## src/rtl/risc_pkg.sv

```systemverilog
// risc_pkg: shared defaults and next-PC source encoding for the RISC fetch path
package risc_pkg;
  localparam int ADDR_W_DEF = 32;
  localparam logic [31:0] RESET_VEC_DEF = 32'h0000_0000;
  localparam logic [31:0] TRAP_VEC_DEF = 32'h0000_0100;
  typedef enum logic [2:0] {SEL_SEQ, SEL_TGT, SEL_REG, SEL_RAS, SEL_TRAP} next_pc_sel_t;
endpackage

```

## src/rtl/pc_sequencer_if.sv

```systemverilog
// pc_sequencer_if: decoder strobes and ALU flags in, fetch address and stack status out
interface pc_sequencer_if #(
  parameter int ADDR_W = 32,
  parameter int RAS_DEPTH = 8
);
  localparam int DW = $clog2(RAS_DEPTH) + 1;
  logic advance;
  logic [31:0] instruction;
  logic b, br, bz, bnz, bcy, bncy, bs, bns, bv, bnv, Call, Ret;
  logic zf, cf, sf, vf;
  logic [ADDR_W-1:0] rs_value;
  logic [ADDR_W-1:0] pc;
  logic redirect;
  logic [DW-1:0] ras_depth;
  logic ras_overflow, ras_underflow;
  modport master (
    output advance, instruction, b, br, bz, bnz, bcy, bncy, bs, bns, bv, bnv, Call, Ret,
    output zf, cf, sf, vf, rs_value,
    input pc, redirect, ras_depth, ras_overflow, ras_underflow
  );
  modport slave (
    input advance, instruction, b, br, bz, bnz, bcy, bncy, bs, bns, bv, bnv, Call, Ret,
    input zf, cf, sf, vf, rs_value,
    output pc, redirect, ras_depth, ras_overflow, ras_underflow
  );
endinterface

```

## src/rtl/return_stack.sv

```systemverilog
// return_stack: LIFO of return addresses; push ignored when full, pop ignored when empty
module return_stack #(
  parameter int W = 32,
  parameter int DEPTH = 8,
  localparam int DW = $clog2(DEPTH) + 1
) (
  input  logic          clk,
  input  logic          rst_n,
  input  logic          push_i,
  input  logic          pop_i,
  input  logic [W-1:0]  din_i,
  output logic [W-1:0]  dout_o,
  output logic          full_o,
  output logic          empty_o,
  output logic [DW-1:0] depth_o
);
  logic [W-1:0] mem_q [DEPTH];
  logic [DW-1:0] depth_q, depth_d;
  logic [DW-2:0] top;
  assign full_o = depth_q == DW'(DEPTH);
  assign empty_o = depth_q == '0;
  assign depth_o = depth_q;
  assign top = (DW-1)'(depth_q - DW'(1));
  assign dout_o = mem_q[top];
  always_comb begin
    depth_d = (push_i && !full_o) ? depth_q + DW'(1) : (pop_i && !empty_o) ? depth_q - DW'(1) : depth_q;
  end
  always_ff @(posedge clk or negedge rst_n)
    if (!rst_n) depth_q <= '0;
    else depth_q <= depth_d;
  // Contents need no reset: occupancy alone decides what is valid.
  always_ff @(posedge clk)
    if (push_i && !full_o) mem_q[depth_q[DW-2:0]] <= din_i;
endmodule

```

## src/rtl/pc_sequencer.sv

```systemverilog
// pc_sequencer: next-PC selection, PC register and return-address stack control
module pc_sequencer
  import risc_pkg::*;
#(
  parameter int ADDR_W = ADDR_W_DEF,
  parameter int RAS_DEPTH = 8,
  parameter logic [ADDR_W-1:0] RESET_VEC = ADDR_W'(RESET_VEC_DEF),
  parameter logic [ADDR_W-1:0] TRAP_VEC = ADDR_W'(TRAP_VEC_DEF)
) (
  input logic clk,
  input logic rst_n,
  pc_sequencer_if.slave bus
);
  localparam int DW = $clog2(RAS_DEPTH) + 1;
  next_pc_sel_t sel;
  logic [ADDR_W-1:0] pc_q, pc_d, seq, tgt, ras_top;
  logic redirect_q, redirect_d, ovf_q, ovf_d, unf_q, unf_d;
  logic cond, push, pop, full, empty;
  logic [DW-1:0] depth;
  logic unused_hi;
  assign unused_hi = ^bus.instruction[31:16];
  assign seq = pc_q + ADDR_W'(4);
  assign tgt = seq + ADDR_W'($signed({bus.instruction[15:0], 2'b00}));
  assign cond = (bus.bz && bus.zf) || (bus.bnz && !bus.zf) || (bus.bcy && bus.cf) || (bus.bncy && !bus.cf)
             || (bus.bs && bus.sf) || (bus.bns && !bus.sf) || (bus.bv && bus.vf) || (bus.bnv && !bus.vf);
  always_comb begin
    sel = bus.Ret ? (empty ? SEL_TRAP : SEL_RAS) : bus.Call ? SEL_TGT : bus.br ? SEL_REG
        : (bus.b || cond) ? SEL_TGT : SEL_SEQ;
  end
  // Ret outranks Call, so a push and a pop can never coincide.
  assign push = bus.advance && bus.Call && !bus.Ret;
  assign pop = bus.advance && bus.Ret;
  always_comb begin
    pc_d = !bus.advance ? pc_q : sel == SEL_RAS ? ras_top : sel == SEL_TRAP ? TRAP_VEC
         : sel == SEL_REG ? {bus.rs_value[ADDR_W-1:2], 2'b00} : sel == SEL_TGT ? tgt : seq;
    redirect_d = bus.advance && sel != SEL_SEQ;
    ovf_d = ovf_q || (push && full);
    unf_d = unf_q || (pop && empty);
  end
  always_ff @(posedge clk or negedge rst_n)
    if (!rst_n) begin
      pc_q <= RESET_VEC;
      redirect_q <= 1'b0;
      ovf_q <= 1'b0;
      unf_q <= 1'b0;
    end else begin
      pc_q <= pc_d;
      redirect_q <= redirect_d;
      ovf_q <= ovf_d;
      unf_q <= unf_d;
    end
  return_stack #(.W(ADDR_W), .DEPTH(RAS_DEPTH)) u_ras (
    .clk(clk), .rst_n(rst_n), .push_i(push), .pop_i(pop), .din_i(seq),
    .dout_o(ras_top), .full_o(full), .empty_o(empty), .depth_o(depth)
  );
  assign bus.pc = pc_q;
  assign bus.redirect = redirect_q;
  assign bus.ras_depth = depth;
  assign bus.ras_overflow = ovf_q;
  assign bus.ras_underflow = unf_q;
endmodule

```

## src/flat_wrapper.sv

```systemverilog
// flat-port wrapper written by rule: the top's interface ports become plain ports
module pc_sequencer_flat import risc_pkg::*;
#(
  parameter int ADDR_W = ADDR_W_DEF,
  parameter int RAS_DEPTH = 8,
  parameter logic [ADDR_W-1:0] RESET_VEC = ADDR_W'(RESET_VEC_DEF),
  parameter logic [ADDR_W-1:0] TRAP_VEC = ADDR_W'(TRAP_VEC_DEF)
)
  (clk, rst_n, bus_advance, bus_instruction, bus_b, bus_br, bus_bz, bus_bnz, bus_bcy, bus_bncy, bus_bs, bus_bns, bus_bv, bus_bnv, bus_Call, bus_Ret, bus_zf, bus_cf, bus_sf, bus_vf, bus_rs_value, bus_pc, bus_redirect, bus_ras_depth, bus_ras_overflow, bus_ras_underflow);
  pc_sequencer_if #(.ADDR_W(ADDR_W), .RAS_DEPTH(RAS_DEPTH)) bus_i ();
  input logic clk;
  input logic rst_n;
  input wire logic [$bits(bus_i.advance)-1:0] bus_advance;
  input wire logic [$bits(bus_i.instruction)-1:0] bus_instruction;
  input wire logic [$bits(bus_i.b)-1:0] bus_b;
  input wire logic [$bits(bus_i.br)-1:0] bus_br;
  input wire logic [$bits(bus_i.bz)-1:0] bus_bz;
  input wire logic [$bits(bus_i.bnz)-1:0] bus_bnz;
  input wire logic [$bits(bus_i.bcy)-1:0] bus_bcy;
  input wire logic [$bits(bus_i.bncy)-1:0] bus_bncy;
  input wire logic [$bits(bus_i.bs)-1:0] bus_bs;
  input wire logic [$bits(bus_i.bns)-1:0] bus_bns;
  input wire logic [$bits(bus_i.bv)-1:0] bus_bv;
  input wire logic [$bits(bus_i.bnv)-1:0] bus_bnv;
  input wire logic [$bits(bus_i.Call)-1:0] bus_Call;
  input wire logic [$bits(bus_i.Ret)-1:0] bus_Ret;
  input wire logic [$bits(bus_i.zf)-1:0] bus_zf;
  input wire logic [$bits(bus_i.cf)-1:0] bus_cf;
  input wire logic [$bits(bus_i.sf)-1:0] bus_sf;
  input wire logic [$bits(bus_i.vf)-1:0] bus_vf;
  input wire logic [$bits(bus_i.rs_value)-1:0] bus_rs_value;
  output wire logic [$bits(bus_i.pc)-1:0] bus_pc;
  output wire logic [$bits(bus_i.redirect)-1:0] bus_redirect;
  output wire logic [$bits(bus_i.ras_depth)-1:0] bus_ras_depth;
  output wire logic [$bits(bus_i.ras_overflow)-1:0] bus_ras_overflow;
  output wire logic [$bits(bus_i.ras_underflow)-1:0] bus_ras_underflow;
  assign bus_i.advance = bus_advance;
  assign bus_i.instruction = bus_instruction;
  assign bus_i.b = bus_b;
  assign bus_i.br = bus_br;
  assign bus_i.bz = bus_bz;
  assign bus_i.bnz = bus_bnz;
  assign bus_i.bcy = bus_bcy;
  assign bus_i.bncy = bus_bncy;
  assign bus_i.bs = bus_bs;
  assign bus_i.bns = bus_bns;
  assign bus_i.bv = bus_bv;
  assign bus_i.bnv = bus_bnv;
  assign bus_i.Call = bus_Call;
  assign bus_i.Ret = bus_Ret;
  assign bus_i.zf = bus_zf;
  assign bus_i.cf = bus_cf;
  assign bus_i.sf = bus_sf;
  assign bus_i.vf = bus_vf;
  assign bus_i.rs_value = bus_rs_value;
  assign bus_pc = bus_i.pc;
  assign bus_redirect = bus_i.redirect;
  assign bus_ras_depth = bus_i.ras_depth;
  assign bus_ras_overflow = bus_i.ras_overflow;
  assign bus_ras_underflow = bus_i.ras_underflow;
  pc_sequencer #(.ADDR_W(ADDR_W), .RAS_DEPTH(RAS_DEPTH), .RESET_VEC(RESET_VEC), .TRAP_VEC(TRAP_VEC)) u_core (.clk(clk), .rst_n(rst_n), .bus(bus_i));
endmodule
```

## config.mk

```make
export PLATFORM = ihp-sg13g2
export DESIGN_NAME = pc_sequencer_flat
export DESIGN_NICKNAME = d
export VERILOG_FILES = /design/src/rtl/risc_pkg.sv /design/src/rtl/pc_sequencer_if.sv /design/src/rtl/return_stack.sv /design/src/rtl/pc_sequencer.sv /design/src/flat_wrapper.sv
export SDC_FILE = /design/constraint.sdc
export NUM_CORES = 1
export LEC_CHECK = 0
export ABC_AREA = 1
export BUFFER_PORTS_ARGS = -buffer_cell sg13g2_buf_2
export CORE_MARGIN = 22
export CORE_UTILIZATION = 45
export DETAILED_ROUTE_END_ITERATION = 6
export SETUP_SLACK_MARGIN = 0.5
export SKIP_LAST_GASP = 1
export SLEW_MARGIN = 20
export SYNTH_ARGS = -nofsm -noshare
export SYNTH_HDL_FRONTEND = slang
export SYNTH_HIERARCHICAL = 1
export SYNTH_SLANG_ARGS = --single-unit
```

## constraint.sdc

```tcl
create_clock -name clk -period 4.65 [get_ports clk]
set_clock_uncertainty 0.1 [all_clocks]
set_input_delay 0.6975 -clock clk [delete_from_list [all_inputs] [get_ports clk]]
set_output_delay 0.6975 -clock clk [all_outputs]
set_load 0.05 [all_outputs]
```

## ihp-sg13g2_excerpts/config.mk

```make
# From ihp-sg13g2/config.mk (excerpt)
# A value set with ?= is a default, which the design's own settings replace.
export DONT_USE_CELLS += \
sg13g2_lgcp_1 \
sg13g2_sighold \
sg13g2_slgcp_1 \
sg13g2_dfrbp_2
export IO_PLACER_V ?= Metal2
export IO_PLACER_H ?= Metal3
export MIN_ROUTING_LAYER    ?= Metal2
export MAX_ROUTING_LAYER    ?= Metal5
```

## ihp-sg13g2_excerpts/tech.lef

```lef
# From ihp-sg13g2/lef/sg13g2_tech.lef (excerpt)
LAYER Metal1
  TYPE ROUTING ;
  DIRECTION HORIZONTAL ;
  PITCH 0.42 ;
  WIDTH 0.16 ;
END Metal1
LAYER Metal2
  TYPE ROUTING ;
  DIRECTION VERTICAL ;
  PITCH 0.48 ;
  WIDTH 0.20 ;
END Metal2
LAYER Metal3
  TYPE ROUTING ;
  DIRECTION HORIZONTAL ;
  PITCH 0.42 ;
  WIDTH 0.20 ;
END Metal3
LAYER Metal4
  TYPE ROUTING ;
  DIRECTION VERTICAL ;
  PITCH 0.48 ;
  WIDTH 0.20 ;
END Metal4
LAYER Metal5
  TYPE ROUTING ;
  DIRECTION HORIZONTAL ;
  PITCH 0.42 ;
  WIDTH 0.20 ;
END Metal5
# From ihp-sg13g2/lef/sg13g2_stdcell.lef (excerpt)
SITE CoreSite
  CLASS CORE ;
  SIZE 0.48 BY 3.78 ;
END CoreSite
```

## ihp-sg13g2_excerpts/setRC.tcl

```tcl
# From ihp-sg13g2/setRC.tcl (excerpt)
# Resistance in kohm and capacitance in pF, per um of wire. Final timing uses extracted values instead.
set_layer_rc -layer Metal2 -resistance 2.53519E-03 -capacitance 1.69121E-04
set_layer_rc -layer Metal3 -resistance 1.54329E-03 -capacitance 1.82832E-04
set_layer_rc -layer Metal4 -resistance 6.31424E-04 -capacitance 1.66454E-04
set_layer_rc -layer Metal5 -resistance 6.84051E-04 -capacitance 8.57431E-05
set_wire_rc -signal -resistance 2.07259E-03 -capacitance 1.73072E-04
set_wire_rc -clock -resistance 2.48603E-03 -capacitance 1.44812E-04
```

## ihp-sg13g2_excerpts/cells.lib

```liberty
/* Excerpt of the cell library that the flow read, with its values unchanged. It holds, for a
   selection of cell families, the type with the most instances after synthesis (run 1). Some cells
   of the worst setup path after synthesis (run 1) are included. Some of that path's arcs have their
   delay table, with only the index points near the path's slews and loads. Other cells, attributes
   and tables are omitted. */
/* ihp-sg13g2/lib/sg13g2_stdcell_typ_1p20V_25C.lib */
library (sg13g2_stdcell_typ_1p20V_25C) {
  delay_model : table_lookup;
  capacitive_load_unit (1,pf);
  leakage_power_unit : "1pW";
  time_unit : "1ns";
  voltage_unit : "1V";
  input_threshold_pct_fall : 50;
  input_threshold_pct_rise : 50;
  nom_temperature : 25;
  nom_voltage : 1.2;
  output_threshold_pct_fall : 50;
  output_threshold_pct_rise : 50;
  slew_lower_threshold_pct_fall : 20;
  slew_lower_threshold_pct_rise : 20;
  slew_upper_threshold_pct_fall : 80;
  slew_upper_threshold_pct_rise : 80;
  operating_conditions (sg13g2_stdcell_typ_1p20V_25C) {
    process : 1;
    temperature : 25;
    voltage : 1.2;
  }
  lu_table_template (TIMING_DELAY_7x7ds1) {
    variable_1 : input_net_transition;
    variable_2 : total_output_net_capacitance;
  }
  cell (sg13g2_buf_16) {
    area : 45.36;
    pin (X) {
      direction : "output";
      function : "A";
      max_capacitance : 4.8;
      timing () {
        related_pin : "A";
        timing_sense : positive_unate;
        timing_type : combinational;
        cell_rise (TIMING_DELAY_7x7ds1) {
          index_1 ("0.174, 0.3294");
          index_2 ("0.001, 0.3744, 0.624");
          values ( \
            "0.118026, 0.195208, 0.238981", \
            "0.153532, 0.234971, 0.278392" \
          );
        }
      }
    }
    pin (A) {
      direction : "input";
      capacitance : 0.0170499;
      rise_capacitance : 0.0173358;
      fall_capacitance : 0.016764;
    }
  }
  cell (sg13g2_dfrbpq_1) {
    area : 48.9888;
    cell_leakage_power : 510.516;
    pin (Q) {
      direction : "output";
      function : "IQ";
      max_capacitance : 0.3;
      timing () {
        related_pin : "CLK";
        timing_sense : non_unate;
        timing_type : rising_edge;
        cell_rise (TIMING_DELAY_7x7ds1) {
          index_1 ("0.0186, 0.0966");
          index_2 ("0.0648, 0.108");
          values ( \
            "0.336742, 0.456284", \
            "0.374646, 0.494267" \
          );
        }
      }
    }
    pin (CLK) {
      direction : "input";
      capacitance : 0.00276968;
      rise_capacitance : 0.00296935;
      fall_capacitance : 0.00253673;
    }
    pin (D) {
      direction : "input";
      capacitance : 0.00141962;
      rise_capacitance : 0.00140953;
      fall_capacitance : 0.00142972;
    }
    pin (RESET_B) {
      direction : "input";
      capacitance : 0.00508666;
      rise_capacitance : 0.00509659;
      fall_capacitance : 0.00507838;
    }
    ff (IQ,IQN) {
      clear : "RESET_B'";
      clocked_on : "CLK";
      next_state : "D";
    }
  }
  cell (sg13g2_inv_1) {
    area : 5.4432;
    cell_leakage_power : 63.0032;
    pin (Y) {
      direction : "output";
      function : "!(A)";
      max_capacitance : 0.3;
      timing () {
        related_pin : "A";
        timing_sense : negative_unate;
        timing_type : combinational;
        cell_fall (TIMING_DELAY_7x7ds1) {
          index_1 ("0.0186, 0.0966, 0.174");
          index_2 ("0.001, 0.0234");
          values ( \
            "0.0198838, 0.0721482", \
            "0.0396842, 0.11785", \
            "0.0504068, 0.151895" \
          );
        }
      }
    }
    pin (A) {
      direction : "input";
      capacitance : 0.00286745;
      rise_capacitance : 0.0029192;
      fall_capacitance : 0.00281571;
    }
  }
  cell (sg13g2_nand2_1) {
    area : 7.2576;
    cell_leakage_power : 81.2456;
    pin (Y) {
      direction : "output";
      function : "!(A*B)";
      max_capacitance : 0.3;
    }
    pin (A) {
      direction : "input";
      capacitance : 0.00288593;
      rise_capacitance : 0.00292764;
      fall_capacitance : 0.00284422;
    }
    pin (B) {
      direction : "input";
      capacitance : 0.00297812;
      rise_capacitance : 0.00309603;
      fall_capacitance : 0.0028602;
    }
  }
  cell (sg13g2_nand2_2) {
    area : 10.8864;
    pin (Y) {
      direction : "output";
      function : "!(A*B)";
      max_capacitance : 0.6;
      timing () {
        related_pin : "A";
        timing_sense : negative_unate;
        timing_type : combinational;
        cell_rise (TIMING_DELAY_7x7ds1) {
          index_1 ("0.0966, 0.174, 0.3294");
          index_2 ("0.001, 0.0468");
          values ( \
            "0.0389719, 0.129352", \
            "0.0479238, 0.162963", \
            "0.0586559, 0.215349" \
          );
        }
      }
    }
    pin (A) {
      direction : "input";
      capacitance : 0.00559162;
      rise_capacitance : 0.00568422;
      fall_capacitance : 0.00549903;
    }
    pin (B) {
      direction : "input";
      capacitance : 0.00571313;
      rise_capacitance : 0.00595231;
      fall_capacitance : 0.00547395;
    }
  }
  cell (sg13g2_nor3_1) {
    area : 9.072;
    pin (Y) {
      direction : "output";
      function : "!(A+B+C)";
      max_capacitance : 0.3;
      timing () {
        related_pin : "A";
        timing_sense : negative_unate;
        timing_type : combinational;
        cell_rise (TIMING_DELAY_7x7ds1) {
          index_1 ("0.0186, 0.0966");
          index_2 ("0.001, 0.0234, 0.039");
          values ( \
            "0.0767666, 0.275602, 0.412142", \
            "0.10234, 0.302984, 0.439952" \
          );
        }
      }
    }
    pin (A) {
      direction : "input";
      capacitance : 0.00301098;
      rise_capacitance : 0.00297013;
      fall_capacitance : 0.00305182;
    }
    pin (B) {
      direction : "input";
      capacitance : 0.00302226;
      rise_capacitance : 0.00301265;
      fall_capacitance : 0.00303188;
    }
    pin (C) {
      direction : "input";
      capacitance : 0.00289876;
      rise_capacitance : 0.00297618;
      fall_capacitance : 0.00282134;
    }
  }
  cell (sg13g2_o21ai_1) {
    area : 9.072;
    cell_leakage_power : 126.64;
    pin (Y) {
      direction : "output";
      function : "!((A1+A2)*B1)";
      max_capacitance : 0.3;
    }
    pin (A1) {
      direction : "input";
      capacitance : 0.00337155;
      rise_capacitance : 0.00346418;
      fall_capacitance : 0.00327892;
    }
    pin (A2) {
      direction : "input";
      capacitance : 0.0033406;
      rise_capacitance : 0.00352754;
      fall_capacitance : 0.00315366;
    }
    pin (B1) {
      direction : "input";
      capacitance : 0.00320963;
      rise_capacitance : 0.00329962;
      fall_capacitance : 0.00311964;
    }
  }
}
```

; Word level (Yosys, flattened, before mapping)
; Memories as Yosys holds them, arrays and structs flattened.
; Cells that the tools add are included.
; Widths: inputs -> output; s select.
[word_totals]
regBits = 39
latchBits = 0
mem_bits_rw = 256
romBits = 0
in_bits = 83
out_inout_bits = 39
wordCells = 64
n_memories = 1
[classes]
add_sub_neg = 4
multipliers = 0
n_div = 0
magnitude_cmp = 0
eq_ne = 5
n_shift = 0
mux = 13
n_bitwise = 0
n_reduce_logical = 36
[memory_table]
columns = memory, words, width, rd, rd_clocked_by_memory_dff, write_ports, line_no
row1 = u_core.u_ras.mem_q, 8, 32, 1, 0, 1, return_stack.sv:17  ; logic [W-1:0] mem_q [DEPTH];
[ops]
columns = operator, count
row1 = $mux 32, 4
row2 = $add 32x3->32 const B, 1
row3 = $add 32x32->32, 1
row4 = $logic_and 1x1->1, 16
row5 = $mux 3, 4
row6 = $logic_or 1x1->1, 10
row7 = $mux 4, 2
row8 = $logic_not 1->1, 7
row9 = $eq 3x2->1 const B, 2
row10 = $add 4x1->4 const B, 1
row11 = $eq 4x4->1 const B, 1
row12 = $logic_not 4->1, 1
row13 = $sub 4x1->4 const B, 1
row14 = $eq 3x1->1 const B, 1
row15 = $eq 3x3->1 const B, 1
row16 = $mux 1, 3
row17 = $reduce_bool 3->1, 1
row18 = $reduce_bool 2->1, 1

; Depth between registers and ports, before layout
; Gate-level depths: netlist (run 1).
[depth]
ltp_word = 19
ltp_mapped = 39
depth_no_buf = 38

; Hierarchy
; Netlist (run 1), hierarchy kept.
[modules_own_cells]
columns = mod, instances, cells_per_inst, area_per_inst_um2
row1 = return_stack, 1, 1472, 22420.1
row2 = pc_sequencer, 1, 588, 6719.4

; Worst setup path after synthesis (run 1)
; OpenSTA, ideal clock, no wires.
[synth_timing]
path_kind = register -> register
from = register u_core.pc_q[2] (netlist: u_core/bus.pc[2])
to = register u_core.pc_q[31] (netlist: u_core/bus.pc[31])
setup_time_ns = 0.122
t_arrival_ns = 3.303
path_slack_ns = 1.125
path_stages_with_launch = 32
cell_sequence = dfrbpq_1 -> buf_16 -> nand3_1 -> nor2_2 -> nand3_1 -> nor2_2 -> nand2_2 -> nor2_2 -> nand2_2 -> nor2_2 -> nand2_2 -> nor2_2 -> nand2_2 -> nor3_2 -> nand3_1 -> nor2_2 -> nand3_1 -> nor2_2 -> nand2_2 -> xnor2_1 -> xnor2_1 -> inv_1 -> nor3_1 -> nand4_1 -> nand2_2 -> nand2_2 -> a21oi_2 -> nand2_1 -> nand2_1 -> nand3_1 -> nand2b_2 -> a21oi_2
[synth_via]
elab_chain_len = 6
[synth_lines]
columns = element, line_no
row1 = "start, declared", pc_sequencer.sv:16  ; logic [ADDR_W-1:0] pc_q, pc_d, seq, tgt, ras_top;
row2 = "start signal, assigned", pc_sequencer.sv:47  ; pc_q <= pc_d;
row3 = $add 32x3->32, pc_sequencer.sv:22  ; assign seq = pc_q + ADDR_W'(4);
row4 = named net u_core.seq[25], pc_sequencer.sv:16
row5 = $add 32x32->32, pc_sequencer.sv:23  ; assign tgt = seq + ADDR_W'($signed({bus.instruction[15:0], 2'b00}));
row6 = $mux 32 (2 in a row), pc_sequencer.sv:35  ; : sel == SEL_REG ? {bus.rs_value[ADDR_W-1:2], 2'b00} : sel == SEL_TGT ? tgt : seq;
row7 = $mux 32 (2 in a row), pc_sequencer.sv:34  ; pc_d = !bus.advance ? pc_q : sel == SEL_RAS ? ras_top : sel == SEL_TRAP ? TRAP_VEC
; The timed path passes the listed nets, and every way through them passes these cells.
; A chain may end at the register's enable or synchronous reset.

; Worst setup path in the final report (run 1)
[layout_timing]
from = register u_core.pc_q[2] (netlist: u_core/bus.pc[2])
to = register u_core.pc_q[30] (netlist: u_core/bus.pc[30])
; Same word-level chain as after synthesis.

; Use of the excerpt's cells after synthesis (run 1)
[synth_cell_usage]
columns = lib_cell, count, area_um2
row1 = nand2_1, 544, 3948.1
row2 = o21ai_1, 334, 3030.0
row3 = dfrbpq_1, 295, 14451.7
row4 = inv_1, 206, 1121.3
row5 = nand2_2, 12, 130.6
row6 = nor3_1, 4, 36.3
row7 = buf_16, 1, 45.4
row8 = types not in the excerpt (25), 664, 6376.1
row9 = all cells, 2060, 29139.6

; Worst setup path after synthesis (run 1), arc by arc
; OpenSTA, ideal clock, no wires.
[synth_launch]
path_kind = register -> register
launch_clock_arrival_ns = 0.0000
[synth_arcs]
columns = lib_cell, arc, edge_in_out, input_transition_ns, fanout, load_pF, arc_delay_ns, out_arrival_ns
row1 = dfrbpq_1, CLK->Q, rise->rise, 0.0000, 2, 0.0673, 0.3347, 0.3347
row2 = buf_16, A->X, rise->rise, 0.2792, 7, 0.0237, 0.1469, 0.4816
row3 = nand3_1, A->Y, rise->fall, 0.0324, 4, 0.0144, 0.1310, 0.6126
row4 = nor2_2, B->Y, fall->rise, 0.1640, 3, 0.0088, 0.0948, 0.7074
row5 = nand3_1, A->Y, rise->fall, 0.0784, 3, 0.0134, 0.1437, 0.8510
row6 = nor2_2, B->Y, fall->rise, 0.1567, 2, 0.0108, 0.1015, 0.9526
row7 = nand2_2, A->Y, rise->fall, 0.0847, 2, 0.0105, 0.0700, 1.0226
row8 = nor2_2, B->Y, fall->rise, 0.0720, 3, 0.0138, 0.0893, 1.1119
row9 = nand2_2, A->Y, rise->fall, 0.0816, 1, 0.0055, 0.0560, 1.1679
row10 = nor2_2, B->Y, fall->rise, 0.0590, 4, 0.0173, 0.0963, 1.2642
row11 = nand2_2, A->Y, rise->fall, 0.0931, 2, 0.0105, 0.0728, 1.3370
row12 = nor2_2, B->Y, fall->rise, 0.0692, 2, 0.0108, 0.0780, 1.4150
row13 = [8 not listed], -, -, -, -, -, -, -
row14 = xnor2_1, B->Y, rise->rise, 0.2816, 4, 0.0126, 0.2042, 2.5548
row15 = inv_1, A->Y, rise->fall, 0.1712, 1, 0.0030, 0.0592, 2.6141
row16 = nor3_1, A->Y, fall->rise, 0.0422, 1, 0.0031, 0.1032, 2.7173
row17 = nand4_1, B->Y, rise->fall, 0.0950, 1, 0.0055, 0.1335, 2.8508
row18 = nand2_2, A->Y, fall->rise, 0.1067, 3, 0.0121, 0.0629, 2.9137
row19 = nand2_2, A->Y, rise->fall, 0.0507, 4, 0.0146, 0.0688, 2.9825
row20 = a21oi_2, A1->Y, fall->rise, 0.0598, 2, 0.0062, 0.0716, 3.0541
row21 = nand2_1, B->Y, rise->fall, 0.0575, 1, 0.0028, 0.0555, 3.1096
row22 = nand2_1, A->Y, fall->rise, 0.0329, 1, 0.0029, 0.0324, 3.1420
row23 = nand3_1, A->Y, rise->fall, 0.0344, 1, 0.0055, 0.0771, 3.2191
row24 = nand2b_2, B->Y, fall->rise, 0.0722, 1, 0.0058, 0.0415, 3.2606
row25 = a21oi_2, A1->Y, rise->fall, 0.0324, 1, 0.0014, 0.0419, 3.3025
[synth_capture]
t_arrival_ns = 3.3025
t_required_ns = 4.4278
path_slack_ns = 1.1253

==> flow_summary.json, run 1 <==
{
  "run_status": "finished clean",
  "tritoncts.num_buffers": 46,
  "ys_warn_count": 5,
  "tritoncts_clock_tree": "built",
  "fanout_violations": 0,
  "dpl_wire_length_um": 51600,
  "grtUsagemetal3_pct": 14.7,
  "cts_num_sinks": 295,
  "report.final.setup_viol": 0,
  "grt_pass1_vias": 14674,
  "vias": 15030,
  "grt.overflow.total": 0,
  "tcrit_tclk_final_pct": 83.0,
  "post_synthesis_cell_type_count": 32,
  "start_kind": "flip-flop",
  "power_mw": 11.1,
  "fin_ws_ns": 0.791,
  "crit_path_end_kind": "flip-flop",
  "routed_wirelength_um": 65700,
  "n_antenna_cell": 0,
  "synth-seq-cells": 295,
  "fmax_ghz": 0.259,
  "cts.hold.buffers_added": 0,
  "detail_route.wirelength.metal2_um": 35000,
  "grt_setup_unrepaired": "no",
  "fp-row-count": 67,
  "detail_route.first_pass.iterations": 5,
  "fin_nets": 2614,
  "max-slew-margin-rel_pct": 76.4,
  "p_leak_nw": 2040,
  "well_tap_count": 0,
  "worst-endpoint-arrival_ns": 3.95,
  "layout_min_cycle_time_ns": 3.86,
  "worst_path_most_repeated_cell": "nand2_1",
  "dieArea_sq_um": 89100,
  "finalWeightedCongestion": 0.492,
  "groute.layer.metal4.usage_pct": 0.0723,
  "ant_nets": 0,
  "grt_first_pass_wirelength_um": 99400,
  "timing.critical_path.required_ns": 4.74,
  "area_growth_syn_to_layout_pct": 17.5,
  "slowest_stage": "xnor2_1",
  "drv_slew": 0,
  "worst-slew-pin-transition_ns": 0.592,
  "cpLargestDelayFamily": "simple AND/OR/NAND/NOR gates",
  "number_of_antenna_violations_at_the_first_check_in_global_routing": 0,
  "syn_area_sq_um": 29100,
  "grt_start_max_net_pins": 9,
  "postSynth.topFlopCell": "dfrbpq_1",
  "drive_gt1_share_pct": 7.66,
  "critical_path.n_buffers_inverters": 1,
  "ctsRootBufferMaster": "buf_8",
  "drv.max_cap_violation_count": 0,
  "irDropWorstVdd_mv": 9.37,
  "dieWidth_um": 298,
  "h-tree-depth": 3,
  "synthesis.area_per_instance_sq_um": 14.1,
  "starting_density_of_the_core_pct": 45.2,
  "ioPinCount": 122,
  "worstSkewPairLatency_ns": 0.31,
  "detailedRoute.firstIterationViolations": 791,
  "route.detailed.vias_per_inst": 5.93,
  "cp_max_fo": 8,
  "worst_hold_path_type": "reg2reg",
  "clk_pin_slew_worst_paths_ns": 0.03,
  "grt_use_total_pct": 9.43,
  "path_class": "reg2reg",
  "grtUsagemetal2_pct": 23.9,
  "cts.path.max_buffers": 3,
  "synthesis.instances": 2060,
  "chipHeight_um": 298,
  "synth_seq_area_share_pct": 49.6,
  "route.metal4.wl_um": 2800,
  "grt.busiest_layer": "Metal2",
  "setup_tns_final_ns": 0,
  "final_core_utilization_pct": 53.1,
  "dp_slack_ns": 0.533,
  "powerDensity_nw_per_um2": 325,
  "metal3_length_um": 27800,
  "coreArea_sq_um": 64400,
  "drc_errors": 0,
  "wire_per_inst_um": 25.9,
  "timing.critical_path.slowest_cell_delay_ns": 0.39,
  "port_buffers": 103,
  "report.final.hold_viol_count": 0
}
## Yosys cell counts, types with 3 or more instances
master      n  area [sq um]
nor4_1      3          32.7
o21ai_1   334          3030
nor3_2      4          65.3
buf_8       7           165
buf_2      16           145
a21oi_1    98           889
nand4_1     5          54.4
a221oi_1   10           145
nand3_1    74           671
nor2b_1    39           354
a21o_1     19           241
nor2_2     12           131
nor3_1      4          36.3
inv_1     206          1120
nor2_1    104           755
dfrbpq_1  295         14500
nand2_2    12           131
a22oi_1    88           955
xnor2_1    42           610
nand2_1   544          3950
buf_1      99           719
inv_2       5          36.3
nand2b_1   22           200
and2_1      3          27.2
buf_4       4          58.1
## sequential cells by signal, summed over array words and instances, names as in the netlist
name                      flops
u_core/bus.ras_overflow       1
u_core/bus.redirect           1
u_core/u_ras/mem_q          256
u_core/bus.pc                32
u_core/u_ras/depth_o          4
u_core/bus.ras_underflow      1
## cell usage in the layout, fill, tap and decap left out, drive strengths merged, types with 42 or more instances in the layout
cell type and count:
nand2 556, buf 344, o21ai 334, dfrbpq 295
tiehi 256, inv 212, nor2 116, a21oi 100
a22oi 88, nand3 74, xnor2 42
## per-layer routing
layer | vias up | part of all wire [%]
Metal5 | - | 0.067
Metal4 | 11 | 4.3
Metal3 | 473 | 42
Metal2 | 6899 | 53
Metal1 | 7647 | -
## worst register-to-register path, delay by kind of cell, from the launching register on
family | cells | stage delay, ns
AO/OA/AOI/OAI | 1 | 0.06
XOR/XNOR | 2 | 0.66
buffers and inverters | 1 | 0.11
flip-flops | 1 | 0.27
AND/OR/NAND/NOR | 27 | 2.54
## power breakdown
part | switching (mW) | internal, mW
registers | 0.391 | 4.88
logic | 2.52 | 1.18
clock network | 0.760 | 1.39
## layout make-up
cell class | instances | area (sq um)
Sequential cell | 295 | 14500
Clock buffer | 49 | 2030
Timing Repair Buffer | 295 | 2340
Inverter | 211 | 1160
Tie cell | 256 | 1860
Fill cell | 3777 | 30200
Clock inverter | 1 | 5.44
Multi-Input combinational cell | 1426 | 12400
## path summary, 6_finish.rpt
| kind | start | endpoint | slack [ns] | cells after the start |
|---|---|---|---|---|
| setup reg to reg | u_core/bus.pc[2] | u_core/bus.pc[30] | 0.79 | 31 |
| hold / removal | u_core/bus.ras_overflow | u_core/bus.ras_overflow | 0.18 | 1 |
| max in group asynchronous | rst_n | u_core/bus.pc[23] | 3.08 | 4 |
| hold reg to reg | u_core/bus.ras_overflow | u_core/bus.ras_overflow | 0.18 | 1 |
| setup / recovery | u_core/bus.pc[2] | u_core/bus.pc[30] | 0.79 | 31 |
| min in group asynchronous | rst_n | u_core/bus.pc[6] | 0.53 | 1 |
## kinds of logic after synthesis
family	synth area share, %
AOI/OAI and AO/OA	18.2
xor gates and xnor gates	2.19
other	0.0249
and+or+nand+nor	22.2
DFF	49.6
buffers and inverters	7.86
## per-stage QoR
| step | hold WS [ns] | instance area [sq um] | instances |
|---|---|---|---|
| 6_report | 0.182 | 34200 | 2533 |
| 3_5_place_dp | 0.176 | 32100 | 2469 |
| 4_1_cts | 0.187 | 34100 | 2519 |
| 3_3_place_gp | 0.175 | 32100 | 2469 |
| 5_1_grt | 0.201 | 34200 | 2533 |
| 2_1_floorplan | 0.165 | 31000 | 2315 |
## repair_timing
action / in CTS / in global routing
setup buffers: 0 / 14
resized for setup: 0 / 1
setup endpoints to repair: 0 / 5
Power figures use the tool's default switching activity.
==> run 2: changes to the inputs <==
--- a/config.mk
+++ b/config.mk
@@ -10,6 +10,7 @@
 export CORE_MARGIN = 22
 export CORE_UTILIZATION = 45
 export DETAILED_ROUTE_END_ITERATION = 6
+export PLACE_DENSITY = 0.66
 export SETUP_SLACK_MARGIN = 0.5
 export SKIP_LAST_GASP = 1
 export SLEW_MARGIN = 20
==> constraint.sdc (replaced) <==
create_clock -name clk -period 3.2 [get_ports clk]
set_clock_uncertainty 0.1 [all_clocks]
set_input_delay 0.48 -clock clk [delete_from_list [all_inputs] [get_ports clk]]
set_output_delay 0.48 -clock clk [all_outputs]
set_load 0.05 [all_outputs]
==> run 2 against run 1 <==
Against the previous run: the run now ends with negative setup slack unresolved; register-to-register slack worse by 1.2 ns; flip-flop and latch count did not move; clock-buffer cell count is the same; sequential power up 45%; critical path depth grew 9; maximum frequency grew 7.4%; combinational power rose by 61%; first-iteration DRC count up 0.13%; via count up 3.3%; largest cell class unchanged; largest power group unchanged; highest routed layer is now Metal4.
==> flow_summary.json, run 2 (synthesis results as in run 1) <==
{
  "dp_slack_ns": -0.152,
  "grt_use_total_pct": 9.79,
  "powerDensity_nw_per_um2": 467,
  "worst_path_most_repeated_cell": "buf_1",
  "fin_nets": 2769,
  "fmax_ghz": 0.278,
  "p_leak_nw": 1980,
  "fanout_violations": 0,
  "ant_nets": 0,
  "ioPinCount": 122,
  "seq_area_sq_um": 14500,
  "setup_tns_final_ns": -2.86,
  "run_status": "finished with violations",
  "crit_path_end_kind": "flip-flop",
  "detailedRoute.firstIterationViolations": 792,
  "tcrit_tclk_final_pct": 112,
  "finalWeightedCongestion": 0.491,
  "drc_errors": 0,
  "tritoncts.num_buffers": 46,
  "vias": 15519,
  "r2r-start": "u_core/bus.pc[4]",
  "starting_density_of_the_core_pct": 45.2,
  "layout.cells.non_filler": 2688,
  "grt_pass1_vias": 15324,
  "h-tree-depth": 3,
  "slowest_stage": "dfrbpq_2",
  "worst_hold_path_type": "reg2reg",
  "timing.reg2reg.worst_path_depth": 40,
  "number_of_antenna_violations_at_the_first_check_in_global_routing": 0,
  "worstSkewPairLatency_ns": 0.31,
  "grt_start_max_net_pins": 9,
  "irDropWorstVdd_mv": 10.2,
  "groute.layer.metal4.usage_pct": 0.284,
  "start_kind": "flip-flop",
  "drv.max_cap_violation_count": 0,
  "dpl_cell_area_sq_um": 32600,
  "grtUsagemetal3_pct": 15.4,
  "chipHeight_um": 298,
  "clk_pin_slew_worst_paths_ns": 0.03,
  "violations": "negative setup slack",
  "grt.busiest_layer": "Metal2",
  "dieArea_sq_um": 89100,
  "grt_first_pass_wirelength_um": 104000,
  "worst-slew-pin-transition_ns": 0.748,
  "path_class": "reg2reg",
  "hold_path_startpoint": "u_core/u_ras/mem_q[7][11]",
  "layout_commonest_cell": "nand2_1",
  "drv_slew": 0,
  "fp-row-count": 67,
  "fill_cells": 3607,
  "highest_count_cells_in_the_layout_ignoring_fill_and_taps": "519 x nand2_1, 334 x o21ai_1, 309 x buf_1",
  "route.detailed.vias_per_inst": 5.77,
  "multi_input_logic_area_sq_um": 12500,
  "routed_wirelength_um": 68600,
  "area_growth_syn_to_layout_pct": 22.9,
  "timing.critical_path.required_ns": 3.28,
  "worst_hold_slack_ns": 0.185,
  "detail_route.first_pass.iterations": 4,
  "dieWidth_um": 298,
  "grt_setup_unrepaired": "yes",
  "dpl.cell_count": 2520,
  "wire_per_inst_um": 25.5,
  "max-slew-margin-rel_pct": 70.2,
  "cts.hold.buffers_added": 0,
  "largest_register_ffs": 256,
  "grt.overflow.total": 0,
  "drive_gt1_share_pct": 10.5,
  "port_buffers": 103,
  "worst-endpoint-arrival_ns": 3.67,
  "timing.hold.worst_path_depth": 2,
  "layout_min_cycle_time_ns": 3.59,
  "report.final.setup_viol": 12,
  "fin_ws_ns": -0.394,
  "coreArea_sq_um": 64400,
  "well_tap_count": 0,
  "dpl_wire_length_um": 52300,
  "cts_num_sinks": 295,
  "cp_max_fo": 2,
  "ctsRootBufferMaster": "buf_8",
  "tritoncts_clock_tree": "built",
  "finish.instance_area_sq_um": 35800,
  "report.final.hold_viol_count": 0,
  "n_antenna_cell": 0,
  "grtUsagemetal2_pct": 24.5,
  "worstSetupStartpoint": "u_core/bus.pc[4]",
  "timing.critical_path.slowest_cell_delay_ns": 0.19,
  "cts.path.max_buffers": 3
}
[run 2: changes by cell type in the layout (fill, tap and decap cells not counted), sizes merged]
cell | before | now
buf | 344 | 499
[run 2: layout make-up]
cell class,instances,area share (%)
flip-flops and latches,295,40.4
multi-input cells,1426,35.0
repair buffers,450,10.4
clock buffers,49,5.66
tie cells,256,5.19
inverters,211,3.44
clock inverters,1,0.0152
[run 2: what timing repair did]
action / CTS / global route
setup buffers: 91 / 27
pin swaps: 13 / 47
resized for setup: 38 / 57
endpoints found under the setup margin: 72 / 116
[run 2: per-layer routing]
metal   wire length (um)  up-vias
Metal2             36300     7109
Metal4              3070        0
Metal5                 0        -
Metal1                 -     7951
Metal3             29300      459
[run 2: per-stage QoR]
step | util (%) | power [mW]
after floorplan | - | 11.2
after global placement | 50.5 | 13.0
after detailed placement | 50.5 | 13.1
after CTS | 55.0 | 16.5
after global routing | 55.6 | 17.6
final | 55.6 | 16.7
[run 2: worst max-delay path: cells and delay by family, from the launching register on]
kind            cells  cell delay (ns)
simple gates       12             1.05
buf+inv            24             1.70
flops               1             0.19
compound gates      2             0.17
xor+xnor            2             0.22
[run 2: final timing paths]
| check | endpoint | slack (ns) |
|---|---|---|
| max | u_core/bus.pc[16] | -0.39 |
| min | u_core/u_ras/mem_q[7][11] | 0.18 |
| max in group asynchronous | u_core/u_ras/depth_o[0] | 2.11 |
| min in group asynchronous | u_core/bus.pc[28] | 0.32 |
| max reg2reg | u_core/bus.pc[16] | -0.39 |
| min reg2reg | u_core/u_ras/mem_q[7][11] | 0.18 |
[run 2: power by group]
part           internal, mW  switching [mW]
combinational          2.06            3.89
clock                  2.02            1.10
sequential             7.10           0.542
==> run 3: changes to the inputs <==
--- a/config.mk
+++ b/config.mk
@@ -9,8 +9,8 @@
 export BUFFER_PORTS_ARGS = -buffer_cell sg13g2_buf_2
 export CORE_MARGIN = 22
 export CORE_UTILIZATION = 45
+export CTS_BUF_LIST = sg13g2_buf_2
 export DETAILED_ROUTE_END_ITERATION = 6
-export PLACE_DENSITY = 0.66
 export SETUP_SLACK_MARGIN = 0.5
 export SKIP_LAST_GASP = 1
 export SLEW_MARGIN = 20
==> constraint.sdc (replaced) <==
create_clock -name clk -period 4.2 [get_ports clk]
set_clock_uncertainty 0.1 [all_clocks]
set_input_delay 0.63 -clock clk [delete_from_list [all_inputs] [get_ports clk]]
set_output_delay 0.63 -clock clk [all_outputs]
set_load 0.05 [all_outputs]
==> run 3 against run 2 <==
Against the previous run: the flow finishes with violations (max-fanout violations); die area is the same; sequential share of layout area grew 2.5 points; critical path depth shrank 3; worst hold slack gained 0.0065 ns; final cell count shrank 0.82%; clock power shrank 61%; power shrank 33%; flip-flop and latch count is the same; clock-buffer cell count grew 48; global-route usage shrank 0.20 points.
==> flow_summary.json, run 3 (synthesis results as in run 1) <==
{
  "run_status": "finished with violations",
  "violations": "max-fanout violations",
  "finish.instance_area_sq_um": 33700,
  "chipHeight_um": 298,
  "worst_path_most_repeated_cell": "buf_1",
  "worst_hold_slack_ns": 0.191,
  "layout_commonest_cell": "nand2_1",
  "fill_cells": 3856,
  "powerDensity_nw_per_um2": 333,
  "starting_density_of_the_core_pct": 45.2,
  "grt_use_total_pct": 9.59,
  "ioPinCount": 122,
  "final_core_utilization_pct": 52.4,
  "fin_nets": 2707,
  "n_antenna_cell": 0,
  "dpl.cell_count": 2479,
  "fp-row-count": 67,
  "report.final.hold_viol_count": 0,
  "largest_register_ffs": 256,
  "detailedRoute.firstIterationViolations": 804,
  "port_buffers": 103,
  "worstSkewPairLatency_ns": 0.51,
  "fanout_violations": 1,
  "number_of_antenna_violations_at_the_first_check_in_global_routing": 1,
  "wire_per_inst_um": 25.2,
  "report.final.setup_viol": 0,
  "slowest_stage": "dfrbpq_2",
  "vias": 15231,
  "cts.path.max_buffers": 3,
  "area_growth_syn_to_layout_pct": 15.8,
  "multi_input_logic_area_sq_um": 12400,
  "dieWidth_um": 298,
  "cpLargestDelayFamily": "simple AND/OR/NAND/NOR gates",
  "tritoncts_clock_tree": "built",
  "dpl_cell_area_sq_um": 32200,
  "clk_pin_slew_worst_paths_ns": 0.07,
  "power_mw": 11.2,
  "worst_hold_path_type": "reg2reg",
  "worst-endpoint-arrival_ns": 3.88,
  "drv.max_cap_violation_count": 0,
  "worst_hold_path.endpoint": "u_core/u_ras/mem_q[4][29]",
  "fmax_ghz": 0.278,
  "grt.overflow.total": 0,
  "layout_min_cycle_time_ns": 3.60,
  "well_tap_count": 0,
  "fin_ws_ns": 0.600,
  "grt_start_max_net_pins": 17,
  "drc_errors": 0,
  "seq_area_sq_um": 14500,
  "ant_nets": 0,
  "start_kind": "flip-flop",
  "irDropWorstVdd_mv": 16.5,
  "cp_max_fo": 6,
  "tcrit_tclk_final_pct": 85.7,
  "highest_count_cells_in_the_layout_ignoring_fill_and_taps": "533 x nand2_1, 334 x o21ai_1, 292 x dfrbpq_1",
  "route.detailed.vias_per_inst": 5.71,
  "timing.reg2reg.worst_path_depth": 37,
  "layout.cells.non_filler": 2666,
  "crit_path_end_kind": "flip-flop",
  "timing.critical_path.required_ns": 4.48,
  "timing.critical_path.slowest_cell_delay_ns": 0.23,
  "grt_setup_unrepaired": "yes",
  "finalWeightedCongestion": 0.496,
  "routed_wirelength_um": 67200,
  "critical_path.n_buffers_inverters": 16,
  "dpl_wire_length_um": 52300,
  "dieArea_sq_um": 89100,
  "dp_slack_ns": 0.388,
  "max-slew-margin-rel_pct": 74.4,
  "grt_pass1_vias": 14941,
  "h-tree-depth": 4,
  "reg2reg_setup_slack_ns": 0.60,
  "r2r-start": "u_core/bus.pc[2]",
  "setup_tns_final_ns": 0,
  "cts_num_sinks": 295,
  "drv_slew": 0,
  "ctsRootBufferMaster": "buf_2",
  "drive_gt1_share_pct": 10.1,
  "coreArea_sq_um": 64400,
  "path_class": "reg2reg",
  "detail_route.first_pass.iterations": 5,
  "p_leak_nw": 2020,
  "timing.hold.worst_path_depth": 2,
  "tritoncts.num_buffers": 89,
  "hold_path_startpoint": "u_core/u_ras/mem_q[4][29]",
  "worst-slew-pin-transition_ns": 0.642,
  "grt_first_pass_wirelength_um": 101000,
  "critical_path.reg2reg.endpoint": "u_core/bus.pc[18]"
}
-- run 3: cell count changes in the layout (fill, tap and decap cells not counted), sizes merged --
cell / previous run / this run
buf: 499 / 442
inv: 212 / 247
-- run 3: tightest hold or removal path: stages, from the launching register on --
cell and delay [ns]:
dfrbpq_1 0.18, nand2_1 0.04, nand2_1 0.04
-- run 3: report_power, final --
part | internal (mW) | total, mW | switching [mW]
Sequential | 5.37 | 5.80 | 0.429
Combinational | 1.38 | 4.21 | 2.83
Clock | 0.479 | 1.21 | 0.734
Total | 7.23 | 11.2 | 3.99
-- run 3: how the worst max path moves through the flow --
| stage | startpoint | endpoint | slack [ns] | cells after the start |
|---|---|---|---|---|
| 2_1_floorplan | u_core/bus.pc[2] | u_core/bus.pc[31] | 0.68 | 31 |
| 3_3_place_gp | u_core/bus.pc[2] | u_core/bus.pc[31] | 0.49 | 33 |
| 3_5_place_dp | u_core/bus.pc[2] | u_core/bus.pc[31] | 0.39 | 33 |
| 4_1_cts | u_core/bus.pc[2] | u_core/bus.pc[31] | 0.50 | 33 |
| 5_1_grt | u_core/bus.pc[3] | u_core/bus.pc[18] | 0.32 | 37 |
| 6_report | u_core/bus.pc[2] | u_core/bus.pc[18] | 0.60 | 37 |
-- run 3: repair_timing --
action | CTS | global route
gates resized for setup | 2 | 23
setup buffers | 2 | 52
pin swaps | 1 | 25
setup endpoints to repair | 4 | 29
hold buffers | 0 | 0
endpoints found under the hold margin | 0 | 0
-- run 3: cell type report --
cell class	count	area share [%]
timing repair buffer	345	8.04
sequential	295	42.9
clock buffer	97	2.61
tie	256	5.51
clock inverter	36	0.619
multi-input combinational	1426	36.9
inverter	211	3.47
-- run 3: layer usage --
layer / GRT usage (%) / part of all wire [%] / routed length (um) / vias to the layer above
Metal3: 14.6 / 41 / 27900 / 404
Metal2: 24.6 / 54 / 36600 / 6970
Metal4: 0.241 / 4.1 / 2760 / 2
Metal5: 0 / 0.021 / 14 / -
Metal1: - / - / - / 7855
